$ cat config.mk
export PLATFORM = asap7
export DESIGN_NAME = cpu_wb_bridge_flat
export DESIGN_NICKNAME = d
export VERILOG_FILES = /design/src/rtl/cpu_wb_bridge_if.sv /design/src/rtl/cpu_wb_bridge.sv /design/src/flat_wrapper.sv
export SDC_FILE = /design/constraint.sdc
export NUM_CORES = 1
export LEC_CHECK = 0
export ABC_AREA = 1
export BUFFER_PORTS_ARGS = -buffer_cell BUFx2_ASAP7_75t_R
export CORE_MARGIN = 1
export CORE_UTILIZATION = 42
export CORNER = TC
export CTS_CLUSTER_DIAMETER = 50
export DETAILED_ROUTE_END_ITERATION = 7
export PLACE_DENSITY = 0.7
export RECOVER_POWER = 100
export SLEW_MARGIN = 20
export SYNTH_ARGS = -nofsm -noshare
export SYNTH_HDL_FRONTEND = slang
export SYNTH_SLANG_ARGS = --single-unit
$ cat constraint.sdc
# times in ps, capacitances in fF
create_clock -name clk -period 350 [get_ports clk]
set_input_delay 70 -clock clk [delete_from_list [all_inputs] [get_ports clk]]
set_output_delay 70 -clock clk [all_outputs]
set_load 3 [all_outputs]
$ cat src/rtl/cpu_wb_bridge_if.sv
`default_nettype none
// ============================================================================
//  Module      : cpu_wb_bridge_if
//  Description : Wishbone bus bundle between cpu_wb_bridge (master) and the
//                interconnect master port it drives (slave side).
//
//  Signals (named from the master's point of view):
//    wb_adr_o  [31:0]  byte address
//    wb_dat_o  [31:0]  write data
//    wb_dat_i  [31:0]  read data
//    wb_sel_o  [3:0]   byte select
//    wb_we_o           write enable
//    wb_cyc_o          cycle
//    wb_stb_o          strobe
//    wb_ack_i          acknowledge
//
//  Modports    : master - bridge side, slave - interconnect / target side
//  Revision    : 1.0  initial release
// ============================================================================
interface cpu_wb_bridge_if;

    logic [31:0] wb_adr_o;
    logic [31:0] wb_dat_o;
    logic [31:0] wb_dat_i;
    logic [3:0]  wb_sel_o;
    logic        wb_we_o;
    logic        wb_cyc_o;
    logic        wb_stb_o;
    logic        wb_ack_i;

    modport master (
        output wb_adr_o,
        output wb_dat_o,
        output wb_sel_o,
        output wb_we_o,
        output wb_cyc_o,
        output wb_stb_o,
        input  wb_dat_i,
        input  wb_ack_i
    );

    modport slave (
        input  wb_adr_o,
        input  wb_dat_o,
        input  wb_sel_o,
        input  wb_we_o,
        input  wb_cyc_o,
        input  wb_stb_o,
        output wb_dat_i,
        output wb_ack_i
    );

endinterface
`default_nettype wire

$ cat src/rtl/cpu_wb_bridge.sv
`default_nettype none
// ============================================================================
//  Module      : cpu_wb_bridge
//  Description : Host-CPU to Wishbone master bridge. Converts the host's
//                asynchronous 8-bit SRAM-style strobes into single-byte
//                Wishbone transfers (big-endian lane mapping). Used for
//                firmware download into block RAM and mailbox accesses.
//
//  Parameters  :
//    BASE_ADR  Wishbone byte address that host address 0 maps to
//    TIMEOUT   Wishbone cycles to wait for ack before aborting (1..65535)
//
//  Ports       :
//    clk           system clock
//    rst           synchronous reset, active low
//    addr[12:0]    host byte address (asynchronous)
//    sram_data     host write data (asynchronous)
//    noe/nwe/ncs   host strobes, active low (asynchronous)
//    sram_data_o   read data returned to the host
//    sram_data_oe  pad drive enable (synchronized ncs and noe both low)
//    wb            Wishbone master bundle (cpu_wb_bridge_if.master)
//    busy          a Wishbone cycle is outstanding
//    err           sticky: timeout or dropped host access
//    overrun       sticky: host access arrived while busy
//
//  Revision    : 1.0  initial release
// ============================================================================
module cpu_wb_bridge #(
    parameter logic [31:0] BASE_ADR = 32'h0000_0000,
    parameter int unsigned TIMEOUT  = 255
) (
    input  wire         clk,
    input  wire         rst,

    // Host SRAM-style bus
    input  wire  [12:0] addr,
    input  wire  [7:0]  sram_data,
    input  wire         noe,
    input  wire         nwe,
    input  wire         ncs,
    output logic [7:0]  sram_data_o,
    output logic        sram_data_oe,

    // Wishbone master
    cpu_wb_bridge_if.master wb,

    // Status
    output logic        busy,
    output logic        err,
    output logic        overrun
);

    // ------------------------------------------------------------------------
    // Constants
    // ------------------------------------------------------------------------
    localparam logic [1:0]  c_ST_IDLE  = 2'd0;
    localparam logic [1:0]  c_ST_WRITE = 2'd1;
    localparam logic [1:0]  c_ST_READ  = 2'd2;

    localparam logic [15:0] c_TIMEOUT  = 16'(TIMEOUT);

    // ------------------------------------------------------------------------
    // Strobe synchronizers
    //   [0] metastability stage, [1] synchronized value, [2] previous value.
    //   ncs only qualifies events, so it needs no edge-history stage.
    // ------------------------------------------------------------------------
    logic [1:0] ncs_q;
    logic [2:0] nwe_q;
    logic [2:0] noe_q;

    logic w_ncs_s;
    logic w_nwe_s;
    logic w_nwe_p;
    logic w_noe_s;
    logic w_noe_p;

    always_ff @(posedge clk) begin
        if (!rst) begin
            ncs_q <= 2'b11;
            nwe_q <= 3'b111;
            noe_q <= 3'b111;
        end else begin
            ncs_q <= {ncs_q[0], ncs};
            nwe_q <= {nwe_q[1:0], nwe};
            noe_q <= {noe_q[1:0], noe};
        end
    end

    assign w_ncs_s = ncs_q[1];
    assign w_nwe_s = nwe_q[1];
    assign w_nwe_p = nwe_q[2];
    assign w_noe_s = noe_q[1];
    assign w_noe_p = noe_q[2];

    // ------------------------------------------------------------------------
    // Host event detection
    //   Write completes on the trailing (rising) edge of nwe, read starts on
    //   the leading (falling) edge of noe; both only count with ncs low.
    //   Events are registered so the FSM sees them one clock later.
    // ------------------------------------------------------------------------
    logic w_wr_evt;
    logic w_rd_evt;
    logic wr_evt_q;
    logic rd_evt_q;

    assign w_wr_evt = ~w_ncs_s &  w_nwe_s & ~w_nwe_p;
    assign w_rd_evt = ~w_ncs_s & ~w_noe_s &  w_noe_p;

    always_ff @(posedge clk) begin
        if (!rst) begin
            wr_evt_q <= 1'b0;
            rd_evt_q <= 1'b0;
        end else begin
            wr_evt_q <= w_wr_evt;
            rd_evt_q <= w_rd_evt;
        end
    end

    // ------------------------------------------------------------------------
    // Host address / data capture
    //   Write capture runs continuously while the write strobe is low, so the
    //   value held when nwe rises is the last stable one the host presented.
    //   Read address is taken on the read-event cycle itself.
    // ------------------------------------------------------------------------
    logic [12:0] wr_addr_q;
    logic [7:0]  wr_data_q;
    logic [12:0] rd_addr_q;

    always_ff @(posedge clk) begin
        if (!rst) begin
            wr_addr_q <= 13'd0;
            wr_data_q <= 8'd0;
            rd_addr_q <= 13'd0;
        end else begin
            if (~w_ncs_s & ~w_nwe_s) begin
                wr_addr_q <= addr;
                wr_data_q <= sram_data;
            end
            if (w_rd_evt) begin
                rd_addr_q <= addr;
            end
        end
    end

    // ------------------------------------------------------------------------
    // Control decode
    // ------------------------------------------------------------------------
    logic [1:0]  state_q;
    logic [1:0]  state_d;
    logic [15:0] cnt_q;
    logic [15:0] w_cnt_inc;
    logic        w_busy;
    logic        w_ack;
    logic        w_tmo;
    logic        w_start_wr;
    logic        w_start_rd;
    logic        w_start;
    logic        w_flag_ovr;
    logic        w_rd_done;
    logic        w_rd_tmo;

    assign w_busy     = (state_q != c_ST_IDLE);
    assign w_ack      = w_busy & wb.wb_ack_i;
    assign w_cnt_inc  = cnt_q + 16'd1;
    // Abort once this busy cycle would bring the wait count up to TIMEOUT.
    assign w_tmo      = w_busy & ~wb.wb_ack_i & (w_cnt_inc == c_TIMEOUT);

    // Write takes priority over a simultaneous read.
    assign w_start_wr = ~w_busy & wr_evt_q;
    assign w_start_rd = ~w_busy & rd_evt_q & ~wr_evt_q;
    assign w_start    = w_start_wr | w_start_rd;

    // Any event that cannot be served is dropped and flagged.
    assign w_flag_ovr = (w_busy & (wr_evt_q | rd_evt_q)) |
                        (~w_busy & wr_evt_q & rd_evt_q);

    assign w_rd_done  = (state_q == c_ST_READ) & wb.wb_ack_i;
    assign w_rd_tmo   = (state_q == c_ST_READ) & w_tmo;

    // ------------------------------------------------------------------------
    // FSM: state register
    // ------------------------------------------------------------------------
    always_ff @(posedge clk) begin
        if (!rst) begin
            state_q <= c_ST_IDLE;
        end else begin
            state_q <= state_d;
        end
    end

    // ------------------------------------------------------------------------
    // FSM: next-state logic
    // ------------------------------------------------------------------------
    always_comb begin
        state_d = state_q;
        case (state_q)
            c_ST_IDLE: begin
                if (wr_evt_q) begin
                    state_d = c_ST_WRITE;
                end else if (rd_evt_q) begin
                    state_d = c_ST_READ;
                end
            end
            c_ST_WRITE,
            c_ST_READ: begin
                if (w_ack || w_tmo) begin
                    state_d = c_ST_IDLE;
                end
            end
            default: begin
                state_d = c_ST_IDLE;
            end
        endcase
    end

    // ------------------------------------------------------------------------
    // FSM: output logic (decoded from the registered state only)
    // ------------------------------------------------------------------------
    logic w_cyc;
    logic w_we;

    always_comb begin
        w_cyc = 1'b0;
        w_we  = 1'b0;
        case (state_q)
            c_ST_WRITE: begin
                w_cyc = 1'b1;
                w_we  = 1'b1;
            end
            c_ST_READ: begin
                w_cyc = 1'b1;
            end
            default: begin
                w_cyc = 1'b0;
                w_we  = 1'b0;
            end
        endcase
    end

    // ------------------------------------------------------------------------
    // Wishbone address / lane generation
    //   Host byte lanes are big-endian: byte 0 lives in bits [31:24].
    // ------------------------------------------------------------------------
    logic [12:0] w_src_addr;
    logic [31:0] w_adr_d;
    logic [3:0]  w_sel_d;

    assign w_src_addr = w_start_wr ? wr_addr_q : rd_addr_q;
    assign w_adr_d    = BASE_ADR + {19'b0, w_src_addr[12:2], 2'b00};
    assign w_sel_d    = 4'b1000 >> w_src_addr[1:0];

    // ------------------------------------------------------------------------
    // Read lane extraction
    // ------------------------------------------------------------------------
    logic [1:0] lane_q;
    logic [7:0] w_lane;

    always_comb begin
        w_lane = 8'h00;
        case (lane_q)
            2'd0:    w_lane = wb.wb_dat_i[31:24];
            2'd1:    w_lane = wb.wb_dat_i[23:16];
            2'd2:    w_lane = wb.wb_dat_i[15:8];
            default: w_lane = wb.wb_dat_i[7:0];
        endcase
    end

    // ------------------------------------------------------------------------
    // Datapath and status registers
    // ------------------------------------------------------------------------
    logic [31:0] adr_q;
    logic [31:0] dat_q;
    logic [3:0]  sel_q;
    logic [7:0]  rdata_q;
    logic        err_q;
    logic        ovr_q;

    always_ff @(posedge clk) begin
        if (!rst) begin
            adr_q   <= 32'd0;
            dat_q   <= 32'd0;
            sel_q   <= 4'd0;
            lane_q  <= 2'd0;
            cnt_q   <= 16'd0;
            rdata_q <= 8'h00;
            err_q   <= 1'b0;
            ovr_q   <= 1'b0;
        end else begin
            if (w_start) begin
                adr_q  <= w_adr_d;
                sel_q  <= w_sel_d;
                lane_q <= w_src_addr[1:0];
            end
            if (w_start_wr) begin
                dat_q <= {4{wr_data_q}};
            end

            if (w_start) begin
                cnt_q <= 16'd0;
            end else if (w_busy) begin
                cnt_q <= w_cnt_inc;
            end

            // A read that times out returns all-ones so the host sees a
            // recognisable "no device" value.
            if (w_rd_done) begin
                rdata_q <= w_lane;
            end else if (w_rd_tmo) begin
                rdata_q <= 8'hFF;
            end

            if (w_flag_ovr) begin
                ovr_q <= 1'b1;
            end
            if (w_flag_ovr || w_tmo) begin
                err_q <= 1'b1;
            end
        end
    end

    // ------------------------------------------------------------------------
    // Outputs
    // ------------------------------------------------------------------------
    assign wb.wb_adr_o  = adr_q;
    assign wb.wb_dat_o  = dat_q;
    assign wb.wb_sel_o  = sel_q;
    assign wb.wb_we_o   = w_we;
    assign wb.wb_cyc_o  = w_cyc;
    assign wb.wb_stb_o  = w_cyc;

    assign sram_data_o  = rdata_q;
    assign sram_data_oe = ~w_ncs_s & ~w_noe_s;

    assign busy         = w_busy;
    assign err          = err_q;
    assign overrun      = ovr_q;

endmodule
`default_nettype wire
$ cat src/flat_wrapper.sv
// flat-port wrapper written by rule: the top's interface ports become plain ports
module cpu_wb_bridge_flat 
#(
    parameter logic [31:0] BASE_ADR = 32'h0000_0000,
    parameter int unsigned TIMEOUT  = 255
)
  (clk, rst, addr, sram_data, noe, nwe, ncs, sram_data_o, sram_data_oe, busy, err, overrun, wb_wb_adr_o, wb_wb_dat_o, wb_wb_sel_o, wb_wb_we_o, wb_wb_cyc_o, wb_wb_stb_o, wb_wb_dat_i, wb_wb_ack_i);
  cpu_wb_bridge_if wb_i ();
  input  wire clk;
  input  wire rst;
  input  wire  [12:0] addr;
  input  wire  [7:0] sram_data;
  input  wire noe;
  input  wire nwe;
  input  wire ncs;
  output logic [7:0] sram_data_o;
  output logic sram_data_oe;
  output logic busy;
  output logic err;
  output logic overrun;
  output wire logic [$bits(wb_i.wb_adr_o)-1:0] wb_wb_adr_o;
  output wire logic [$bits(wb_i.wb_dat_o)-1:0] wb_wb_dat_o;
  output wire logic [$bits(wb_i.wb_sel_o)-1:0] wb_wb_sel_o;
  output wire logic [$bits(wb_i.wb_we_o)-1:0] wb_wb_we_o;
  output wire logic [$bits(wb_i.wb_cyc_o)-1:0] wb_wb_cyc_o;
  output wire logic [$bits(wb_i.wb_stb_o)-1:0] wb_wb_stb_o;
  input wire logic [$bits(wb_i.wb_dat_i)-1:0] wb_wb_dat_i;
  input wire logic [$bits(wb_i.wb_ack_i)-1:0] wb_wb_ack_i;
  assign wb_wb_adr_o = wb_i.wb_adr_o;
  assign wb_wb_dat_o = wb_i.wb_dat_o;
  assign wb_wb_sel_o = wb_i.wb_sel_o;
  assign wb_wb_we_o = wb_i.wb_we_o;
  assign wb_wb_cyc_o = wb_i.wb_cyc_o;
  assign wb_wb_stb_o = wb_i.wb_stb_o;
  assign wb_i.wb_dat_i = wb_wb_dat_i;
  assign wb_i.wb_ack_i = wb_wb_ack_i;
  cpu_wb_bridge #(.BASE_ADR(BASE_ADR), .TIMEOUT(TIMEOUT)) u_core (.clk(clk), .rst(rst), .addr(addr), .sram_data(sram_data), .noe(noe), .nwe(nwe), .ncs(ncs), .sram_data_o(sram_data_o), .sram_data_oe(sram_data_oe), .wb(wb_i), .busy(busy), .err(err), .overrun(overrun));
endmodule
## Word-level counts from Yosys, hierarchy flattened

Cells that the tools add are included.

| word-level totals | value |
|---|---|
| bits of input ports | 59 |
| logic and storage cells | 71 |
| register bits | 121 |

| operators by class | value |
|---|---|
| add/sub/neg operators | 1 |
| muxes and demuxes | 10 |
| reductions and logical operators | 9 |
| bitwise operators | 26 |
| equal/unequal tests | 7 |
| shift-type cells | 1 |

Operators by type and width:

| operator | number |
|---|---|
| case mux 8 bit (3 select lines) | 1 |
| adder 16 x 1 -> 16 bit (second input constant) | 1 |
| equality test 16 x 8 -> 1 bit (second input constant) | 1 |
| 2-to-1 mux 8 bit | 2 |
| bitwise AND 1 bit | 15 |
| 2-to-1 mux 13 bit | 1 |
| NOT 1 bit | 8 |
| 2-to-1 mux 2 bit | 3 |
| equality test 2 x 1 -> 1 bit (second input constant) | 2 |
| equality test 2 bit (second input constant) | 2 |
| logical NOT 2 bit | 2 |
| case mux 2 bit (2 select lines) | 1 |
| nonzero test 2 bit | 2 |
| OR reduction 2 bit | 2 |
| right shift 4 x 2 -> 4 bit (first input constant) | 1 |
| != test 3 x 1 -> 1 bit (second input constant) | 1 |
| bitwise OR 1 bit | 3 |
| logical OR 1 bit | 2 |
| 2-to-1 mux 1 bit | 2 |
| != test 2 x 1 -> 1 bit (second input constant) | 1 |
| AND reduction 2 bit | 1 |

## Longest topological paths before layout

Gate-level depths: netlist of the first run.

| logic depth | value |
|---|---|
| depth in word-level cells | 6 |
| mapped depth | 12 |

## Worst setup path before layout of the first run

No wires, ideal clock.

| timing | value |
|---|---|
| path type | reg2reg |
| from | register u_core.cnt_q[1] |
| to | register u_core.rdata_q[0], in the netlist u_core.sram_data_o[0] |
| setup time | 21.0 ps |
| data arrival time | 271.5 ps |
| cell stages (with the launch flop) | 11 |
| slack | 57.5 ps |
| path buffers | 0 |
| cell sequence | DFFHQNx1 -> NOR2x2 -> NAND3x1 -> NOR2x1 -> AOI21x1 -> NOR2x2 -> NOR2x1 -> NAND2x1 -> OAI21x1 -> NAND2x2 -> AOI21x1 |

| between the ends | value |
|---|---|
| cells in the longest elaborated chain, start to end | 5 |

Ends and longest elaborated chain:

| item | RTL line | source |
|---|---|---|
| start: declaration | cpu_wb_bridge.sv:150 | `logic [15:0] cnt_q;` |
| start signal: assignment | cpu_wb_bridge.sv:301 | `cnt_q <= w_cnt_inc;` |
| adder 16 x 1 -> 16 bit | cpu_wb_bridge.sv:164 | `assign w_cnt_inc = cnt_q + 16'd1;` |
| equality test 16 x 8 -> 1 bit | cpu_wb_bridge.sv:166 | `assign w_tmo = w_busy & ~wb.wb_ack_i & (w_cnt_inc == c_TIMEOUT);` |
| bitwise AND 1 bit | cpu_wb_bridge.sv:166 |  |
| bitwise AND 1 bit | cpu_wb_bridge.sv:178 | `assign w_rd_tmo = (state_q == c_ST_READ) & w_tmo;` |
| nonzero test 2 bit (no line) | n/a |  |
| end signal: assignment | cpu_wb_bridge.sv:307 | `rdata_q <= w_lane;` |
| end: declaration | cpu_wb_bridge.sv:274 | `logic [7:0] rdata_q;` |

Every way passes these cells.
A chain may end at the register's enable or synchronous reset.

## Final worst setup path of the first run

| timing | value |
|---|---|
| from | register u_core.state_q[1] |
| to | output busy |

| between the ends | value |
|---|---|
| cells in the longest elaborated chain, start to end | 1 |

Ends and longest elaborated chain:

| item | RTL line | source |
|---|---|---|
| start: declaration | cpu_wb_bridge.sv:148 | `logic [1:0] state_q;` |
| start signal: assignment | cpu_wb_bridge.sv:185 | `state_q <= c_ST_IDLE;` |
| start signal: assignment | cpu_wb_bridge.sv:187 | `state_q <= state_d;` |
| nonzero test 2 bit | cpu_wb_bridge.sv:162 | `assign w_busy = (state_q != c_ST_IDLE);` |
| end: declaration | flat_wrapper.sv:18 | `output logic busy;` |

Every way passes these cells.

==> impl_metrics.yaml, run 1 <==
run_status:
  outcome: "completed"
drt:
  drt-pass1-iter-count: 4
  ant_nets: 0
  drt-initial-drc-count: 72
  drc_errors: 0
  totalWireLength_mm: 1.35
  route.vias.total: 4872
  post_drt_wl_per_cell_um: 1.78
  avgViaCountPerCell: 6.42
sta:
  slew-limit-headroom: 0.379
  fmax_mhz: 3020
  fin_crit_ps: 331
  hold_viol_final: 0
  worstMarginPinSlew_ps: 199
  drv_slew: 0
  clock_skew_ps: 4.45
  fin_setup_tns_ps: 0
  setup_viol: 0
  min_period_over_period: 0.945
  grt_setup_unrepaired: "no"
clocking:
  clockBufferDepth: 2
  cts-htree-levels: 3
  hold_buffers: 0
  cts_buffers: 9
  cts_repair_resize_count: 0
  insertion_delay_ps: 66
  cts.sinks: 97
  cts_tree: "done"
  clkTransAtPathRegs_ps: 30
  post-cts-setup-buffers: 0
  cts-root-buf: "BUFx4"
synthesis:
  yosys.cell_types.count: 29
  yosysTopAreaCellShare: 0.402
  synthesis.area_um2: 70.3
  yosysWarnings: 1
  synthTopCellsByArea: "DFFHQNx1 40%, NAND2x1 9.8%, OA211x2 7.1%"
  ys_ff_latch: 97
  syn_inst: 569
  synth_flop_cell: "DFFHQNx1"
  async_flop_share: 0
  yosysTopAreaCell: "DFFHQNx1"
  ys_top_cells_by_count: "97 x DFFHQNx1, 91 x INVx1, 79 x NAND2x1"
  yosysSeqAreaShare: 0.402
  synth_most_common_cell: "DFFHQNx1"
  avgSynthCellArea_um2: 0.124
worst_setup_path:
  cp-end-kind: "primary output"
  cp_slowest_cell: "DFFHQNx1"
  worst-r2r-setup-slack_ps: 22
  cp.arrival_ps: 261
  critPathMaxStageDelay_ps: 62
  critical_path_class: "reg2out"
  reg2reg_from: "u_core.cnt_q[1]"
  worstSetupStartpointType: "register"
  crit_chain: "AND2x2, INVx1, BUFx3, BUFx2"
  rr_endpoint: "u_core.sram_data_o[7]"
  crit_fanout: 24
  reg2reg_depth: 11
  cp.required_ps: 280
global_route:
  grt_start_max_net_pins: 58
  grt_pass1_wl_mm: 2.15
  grt_overflow: 0
  track_usage: 0.0738
  grt_pass1_vias: 4753
run:
  drv_cap: 0
pwr:
  irDropWorstVdd_uv: 2480
  cellPowerDensity_nw_per_um2: 6920
  p_leak_nw: 74.5
floorplanning:
  die_h_um: 14.9
  die-area_um2: 223
  pin_count: 142
  core_um2: 164
  rows: 47
  start_util: 0.429
  dieWidth_um: 14.9
finish:
  diodes: 0
  nets: 720
  syn_to_final_growth_pct: 13.9
  drive_above_1_share: 0.347
  fill_cells: 819
  final_cells: 759
hold_path:
  holdCritStartpoint: "ncs"
  worstHoldPathType: "in2reg"
  hold_path_depth: 2
  holdPathEnd: "u_core.ncs_q[0]"
place:
  dp.cells: 744
  port-buffer-count: 120
  gp_congestion: 0.550
  hpwl_mm: 1.03
-- logic make-up (layout without fill, tap and decap cells) --
group                    Yosys count  after routing  synth area share
AO/OA/AOI/OAI                    139            139             0.225
XOR/XNOR                           6              6            0.0141
adder cells (fa/ha/maj)            1              1           0.00187
buffers and inverters            160            236             0.129
flip-flops                        97             97             0.402
other                              1             21          0.000622
AND/OR/NAND/NOR                  165            165             0.227
-- cell usage in the layout, fill, tap and decap left out, types with 7 or more instances in the layout --
cell,instances
OAI21x1,14
AO21x1,18
OA21x2,14
AO22x1,9
AND2x2,9
AOI21x1,21
BUFx4,9
AND3x1,8
DFFHQNx1,97
OA211x2,43
INVx1,91
BUFx2,128
NAND3x1,7
NAND2x1,80
OR3x1,12
AO32x1,15
NOR2x1,29
TIELOx1,21
NAND2x2,7
-- worst max-delay path by stage --
stage          slack (ps)  cells past startpoint                     to         startpoint
2_1_floorplan          58                     10  u_core.sram_data_o[0]    u_core.cnt_q[1]
3_3_place_gp           43                     10  u_core.sram_data_o[2]    u_core.cnt_q[1]
3_5_place_dp           39                     10  u_core.sram_data_o[2]    u_core.cnt_q[1]
4_1_cts                18                      4                   busy  u_core.state_q[1]
5_1_grt                 5                     11  u_core.sram_data_o[7]    u_core.cnt_q[1]
6_report               19                      4                   busy  u_core.state_q[1]
-- power by group --
part | internal [mW] | switching [mW]
combinational | 0.0170 | 0.0212
sequential | 0.329 | 0.00229
clock | 0.0693 | 0.115
total | 0.416 | 0.138
-- layout make-up --
| class | count | area (um^2) | share of cell area |
|---|---|---|---|
| Sequential cell | 97 | 28.3 | 0.353 |
| Clock buffer | 11 | 1.20 | 0.0149 |
| Timing Repair Buffer | 130 | 9.52 | 0.119 |
| Multi-Input combinational cell | 311 | 32.8 | 0.409 |
| Tap cell | 94 | 2.74 | 0.0342 |
| Clock inverter | 4 | 0.656 | 0.00819 |
| Inverter | 91 | 3.98 | 0.0497 |
| Tie cell | 21 | 0.919 | 0.0115 |
-- per-layer routing --
layer | wire, um | track usage
M2 | 469 | 0.142
M3 | 670 | 0.151
M4 | 129 | 0.0367
M5 | 83 | 0.0307
M6 | 0 | 0
M7 | 0 | 0
-- per-stage QoR --
stage / util / hold slack (ps) / area (um^2) / power [mW] / worst slack [ps]
finish: 0.489 / 22.3 / 80.1 / 0.554 / 19.2
global route: 0.489 / 16.3 / 80.1 / 0.569 / 4.95
CTS: 0.491 / 20.1 / 80.4 / 0.557 / 18.0
detailed placement: 0.479 / 46.3 / 78.5 / 0.384 / 38.6
global placement: 0.479 / 45.8 / 78.5 / 0.384 / 43.4
floorplan: - / 45.7 / 71.2 / 0.374 / 57.5
-- state kept, by name, indices dropped and copies added (netlist names), 3 cells and up --
| name | count |
|---|---|
| u_core.cnt_q | 16 |
| u_core.rd_addr_q | 13 |
| u_core.wr_addr_q | 13 |
| u_core.wb.wb_adr_o | 11 |
| u_core.sram_data_o | 8 |
| u_core.wb.wb_dat_o | 8 |
| u_core.wr_data_q | 8 |
| u_core.wb.wb_sel_o | 4 |
| u_core.noe_q | 3 |
| u_core.nwe_q | 3 |
-- worst max-delay path: cells and delay by family, from the launching register on --
| family | cells | cell delay, ps |
|---|---|---|
| buffers and inverters | 3 | 97 |
| DFF | 1 | 62 |
| and+or+nand+nor | 1 | 32 |
No activity file was read; power rests on OpenSTA's default activity.
==> run 2, diff against run 1 <==
--- a/config.mk
+++ b/config.mk
@@ -8,7 +8,7 @@
 export ABC_AREA = 1
 export BUFFER_PORTS_ARGS = -buffer_cell BUFx2_ASAP7_75t_R
 export CORE_MARGIN = 1
-export CORE_UTILIZATION = 42
+export CORE_UTILIZATION = 40
 export CORNER = TC
 export CTS_CLUSTER_DIAMETER = 50
 export DETAILED_ROUTE_END_ITERATION = 7
==> run 2 against run 1 <==
Net effect:
- cell area rose by 0.95%
- clock power rose by 36%
- critical path depth rose by 7
- setup slack improved by 0.94 ps
- register-to-register slack barely moved
- hold slack improved by 3.2 ps
- via count rose by 0.72%
- die area rose by 4.3%
- global-route usage fell by 0.15 points
==> impl_metrics.yaml, run 2 (synthesis results as in run 1) <==
run_status:
  outcome: "completed"
sta:
  fin_setup_tns_ps: 0
  setup_slack_ps: 20.1
  slew-limit-headroom: 0.370
  worstMarginPinSlew_ps: 202
  grt_setup_unrepaired: "no"
  clock_skew_ps: 3.86
  setup_viol: 0
  min_period_over_period: 0.942
  fin_crit_ps: 330
  drv_slew: 0
  hold_viol_final: 0
  fmax_mhz: 3030
drt:
  route.vias.total: 4907
  totalWireLength_mm: 1.36
  avgViaCountPerCell: 6.45
  drt-initial-drc-count: 86
  drc_errors: 0
  post_drt_wl_per_cell_um: 1.78
  drt-pass1-iter-count: 4
  ant_nets: 0
floorplanning:
  rows: 48
  dieWidth_um: 15.3
  die-area_um2: 233
  core_um2: 171
  start_util: 0.410
  pin_count: 142
  die_h_um: 15.3
pwr:
  irDropWorstVdd_uv: 2540
  intPower_mw: 0.490
  p_leak_nw: 76.0
  p_sw_frac: 0.212
  cellPowerDensity_nw_per_um2: 7690
  power_frac_seq: 0.534
  finalPower_mw: 0.621
  pwr-share-clk: 0.405
  power_frac_comb: 0.061
  power_switching_mw: 0.132
global_route:
  m4_usage: 0.0283
  track_usage: 0.0724
  grt_use_m3: 0.144
  grt_pass1_wl_mm: 2.18
  grt_overflow: 0
  grt_pass1_vias: 4825
  grt_start_max_net_pins: 58
  grt_most_used_layer: "M2"
  grt_use_m2: 0.145
finish:
  reg.largest.list: "u_core.cnt_q: 16 flops, u_core.rd_addr_q: 13 flops, u_core.wr_addr_q: 13 flops"
  seq_area_um2: 28.3
  final_cells: 761
  utilization: 0.471
  final_common_cell: "BUFx2"
  final_cell_mix: "128 x BUFx2, 97 x DFFHQNx1, 91 x INVx1"
  multi_input_area_um2: 32.8
  diodes: 0
  top_register: "u_core.cnt_q"
  nets: 719
  largest_register_ffs: 16
  drive_above_1_share: 0.349
  fill_cells: 865
  syn_to_final_growth_pct: 15.0
run:
  drv_cap: 0
worst_setup_path:
  critical_path_class: "reg2reg"
  cp.arrival_ps: 390
  cp.required_ps: 410
  cp-end-kind: "register"
  crit_fanout: 8
  worstSetupStartpointType: "register"
clocking:
  insertion_delay_ps: 65
  cts_repair_resize_count: 0
  clockBufferDepth: 2
  cts_buffers: 9
  cts_tree: "done"
  cts.sinks: 97
  hold_buffers: 0
  post-cts-setup-buffers: 0
  cts-htree-levels: 3
  clkTransAtPathRegs_ps: 27
  cts-root-buf: "BUFx4"
place:
  hpwl_mm: 1.04
  gp_congestion: 0.553
  dp.cells: 745
  post-place-ws_ps: 37.8
  port-buffer-count: 120
hold_path:
  worstHoldPathType: "in2reg"
run 2: cell types whose count changed in the layout (fill, tap and decap cells not counted), sizes merged:
cell     previous run  this run
INV                94        92
CKINVDC             1         0
BUF               141       144
run 2: area by class of cell:
cell class | count | area share
sequential | 97 | 0.350
inverter | 91 | 0.0492
tie | 21 | 0.0114
clock inverter | 1 | 0.000902
clock buffer | 15 | 0.0308
timing repair buffer | 129 | 0.117
tap | 96 | 0.0346
multi-input combinational | 311 | 0.406
run 2: worst paths after layout:
check	from	to	slack [ps]	cells past startpoint
worst max-delay path	u_core.cnt_q[3]	u_core.sram_data_o[3]	20	11
worst min-delay path	ncs	u_core.ncs_q[0]	25	2
worst max register to register	u_core.cnt_q[3]	u_core.sram_data_o[3]	20	11
worst min register to register	u_core.noe_q[0]	u_core.noe_q[1]	46	1
run 2: worst max-delay path: stages, from the launching register on:
cell and delay [ps]:
DFFHQNx1 74, NOR2x1 34, NAND2x2 20, NOR2x1 37, NAND2x2 28, INVx1 18
NOR2x2 19, NOR2x1 16, NAND2x1 15, OAI21x1 15, NAND2x2 29, AOI21x1 15
run 2: power groups by stage:
stage               Sequential [mW]  Clock, mW  Combinational [mW]
CTS                           0.332      0.255              0.0379
floorplan                     0.346          0              0.0280
global placement              0.346          0              0.0374
detailed placement            0.346          0              0.0378
global route                  0.332      0.264              0.0401
finish                        0.332      0.251              0.0379
run 2: through the flow:
step	hold WS [ps]	instance area (um^2)
2_1_floorplan	45.7	71.2
3_3_place_gp	45.7	78.4
3_5_place_dp	46.5	78.4
4_1_cts	22.1	81.0
5_1_grt	19.3	80.8
6_report	25.5	80.8
run 2: layer usage:
layer / wire [um] / up-vias
M3: 642 / 296
M4: 124 / 108
M1: - / 1972
M5: 104 / 0
M6: 0 / 0
M7: 0 / -
M2: 483 / 2531
==> run 3, diff against run 2 <==
--- a/config.mk
+++ b/config.mk
@@ -10,7 +10,8 @@
 export CORE_MARGIN = 1
 export CORE_UTILIZATION = 40
 export CORNER = TC
-export CTS_CLUSTER_DIAMETER = 50
+export CTS_BUF_LIST = BUFx16f_ASAP7_75t_R
+export CTS_CLUSTER_DIAMETER = 5
 export DETAILED_ROUTE_END_ITERATION = 7
 export PLACE_DENSITY = 0.7
 export RECOVER_POWER = 100
==> run 3 against run 2 <==
Net effect:
- via count down 0.53%
- power grew 19%
- non-clock buffer count did not move
- sequential cell count is the same
- setup slack gained 13 ps
- largest power group is now the clock network
- highest routed layer unchanged
==> impl_metrics.yaml, run 3 (synthesis results as in run 1) <==
global_route:
  track_usage: 0.0724
  grt_pass1_vias: 4840
  grt_pass1_wl_mm: 2.19
  grt_start_max_net_pins: 58
  grt_use_m2: 0.145
  grt_use_m3: 0.147
  grt_most_used_layer: "M3"
  grt_overflow: 0
  m4_usage: 0.0314
worst_setup_path:
  crit_buf_inv: 3
  cp.arrival_ps: 246
  crit_chain: "AND2x2, INVx1, BUFx2, BUFx2"
  cp.required_ps: 280
  critical_path_class: "reg2out"
  cp_slowest_cell: "BUFx2"
  critPathMaxStageDelay_ps: 58
  worstSetupStartpointType: "register"
  cp_top_family: "buffers and inverters"
  path_common_cell: "BUFx2"
  crit_fanout: 24
  cp-end-kind: "primary output"
clocking:
  cts_tree: "done"
  cts_buffers: 9
  clockBufferDepth: 2
  hold_buffers: 0
  cts-root-buf: "BUFx16f"
  post-cts-setup-buffers: 0
  cts-htree-levels: 3
  cts_repair_resize_count: 0
  clkTransAtPathRegs_ps: 12
  insertion_delay_ps: 48
  cts.sinks: 97
pwr:
  cellPowerDensity_nw_per_um2: 8990
  p_sw_frac: 0.205
  pwr-share-clk: 0.493
  intPower_mw: 0.589
  power_switching_mw: 0.152
  p_leak_nw: 78.8
  power_frac_comb: 0.051
  power_frac_seq: 0.456
  irDropWorstVdd_uv: 3960
finish:
  largest_register_ffs: 16
  top_register: "u_core.cnt_q"
  nets: 719
  diodes: 0
  final_common_cell: "BUFx2"
  fill_cells: 863
  reg.largest.list: "u_core.cnt_q: 16 flops, u_core.rd_addr_q: 13 flops, u_core.wr_addr_q: 13 flops"
  final_cell_mix: "126 x BUFx2, 97 x DFFHQNx1, 93 x INVx1"
  syn_to_final_growth_pct: 17.2
  drive_above_1_share: 0.347
floorplanning:
  die-area_um2: 233
  die_h_um: 15.3
  rows: 48
  dieWidth_um: 15.3
  core_um2: 171
  start_util: 0.410
  pin_count: 142
sta:
  worstMarginPinSlew_ps: 199
  fin_setup_tns_ps: 0
  grt_setup_unrepaired: "no"
  setup_slack_ps: 33.5
  clock_skew_ps: 4.41
  min_period_over_period: 0.904
  drv_slew: 0
  setup_viol: 0
  hold_viol_final: 0
  fmax_mhz: 3160
  fin_crit_ps: 316
  slew-limit-headroom: 0.377
hold_path:
  worstHoldPathType: "in2reg"
drt:
  avgViaCountPerCell: 6.41
  m3RoutedLength_um: 653
  drc_errors: 0
  wl_m4_um: 137
  ant_nets: 0
  drt-pass1-iter-count: 4
  wl_m2_um: 465
  totalWireLength_mm: 1.35
  route.vias.total: 4881
  post_drt_wl_per_cell_um: 1.77
  drt-initial-drc-count: 90
run:
  drv_cap: 0
place:
  post-place-ws_ps: 37.8
  hpwl_mm: 1.04
  port-buffer-count: 120
  gp_congestion: 0.553
run_status:
  outcome: "completed"
-- run 3: cell types whose count changed in the layout (fill, tap and decap cells not counted), sizes merged --
cell	change
INV	+3
BUF	-3
-- run 3: power groups by stage --
| stage | registers (mW) | logic, mW | clock network [mW] |
|---|---|---|---|
| final | 0.338 | 0.0379 | 0.365 |
| after global routing | 0.337 | 0.0401 | 0.379 |
| after CTS | 0.338 | 0.0379 | 0.369 |
| after detailed placement | 0.346 | 0.0378 | 0 |
| after global placement | 0.346 | 0.0374 | 0 |
| after floorplan | 0.346 | 0.0280 | 0 |
-- run 3: worst register-to-register path: cells and delay by family, from the launching register on --
| family | cells | stage delay [ps] |
|---|---|---|
| DFF | 1 | 66 |
| AOI/OAI and AO/OA | 2 | 32 |
| xor gates and xnor gates | 1 | 38 |
| and+or+nand+nor | 7 | 170 |
-- run 3: path summary, 6_finish.rpt --
| kind | to | start | slack, ps | cells past startpoint |
|---|---|---|---|---|
| max | busy | u_core.state_q[1] | 34 | 4 |
| max reg2reg | u_core.sram_data_o[3] | u_core.cnt_q[9] | 36 | 10 |
| min reg2reg | u_core.noe_q[1] | u_core.noe_q[0] | 46 | 1 |
| min | u_core.ncs_q[0] | ncs | 46 | 2 |
-- run 3: cell type report --
class	instances	area [um^2]	share of cell area
tap	96	2.80	0.0340
multi-input combinational	311	32.9	0.399
tie	21	0.919	0.0111
clock inverter	4	0.219	0.00265
sequential	97	28.3	0.343
clock buffer	12	3.85	0.0467
timing repair buffer	129	9.45	0.115
inverter	91	3.98	0.0483
-- run 3: layer usage --
metal,vias to the layer above,share of wire
M1,1972,-
M2,2509,0.34
M3,290,0.48
M4,110,0.10
M5,0,0.069
M6,0,0
M7,-,0
-- run 3: stage by stage --
| step | util | instance area, um^2 | hold slack (ps) | power, mW | std cells |
|---|---|---|---|---|---|
| 2_1_floorplan | - | 71.2 | 45.7 | 0.374 | 589 |
| 3_3_place_gp | 0.457 | 78.4 | 45.7 | 0.384 | 745 |
| 3_5_place_dp | 0.457 | 78.4 | 46.5 | 0.384 | 745 |
| 4_1_cts | 0.481 | 82.5 | 43.3 | 0.745 | 761 |
| 5_1_grt | 0.481 | 82.4 | 44.0 | 0.757 | 761 |
| 6_report | 0.481 | 82.4 | 45.8 | 0.741 | 761 |
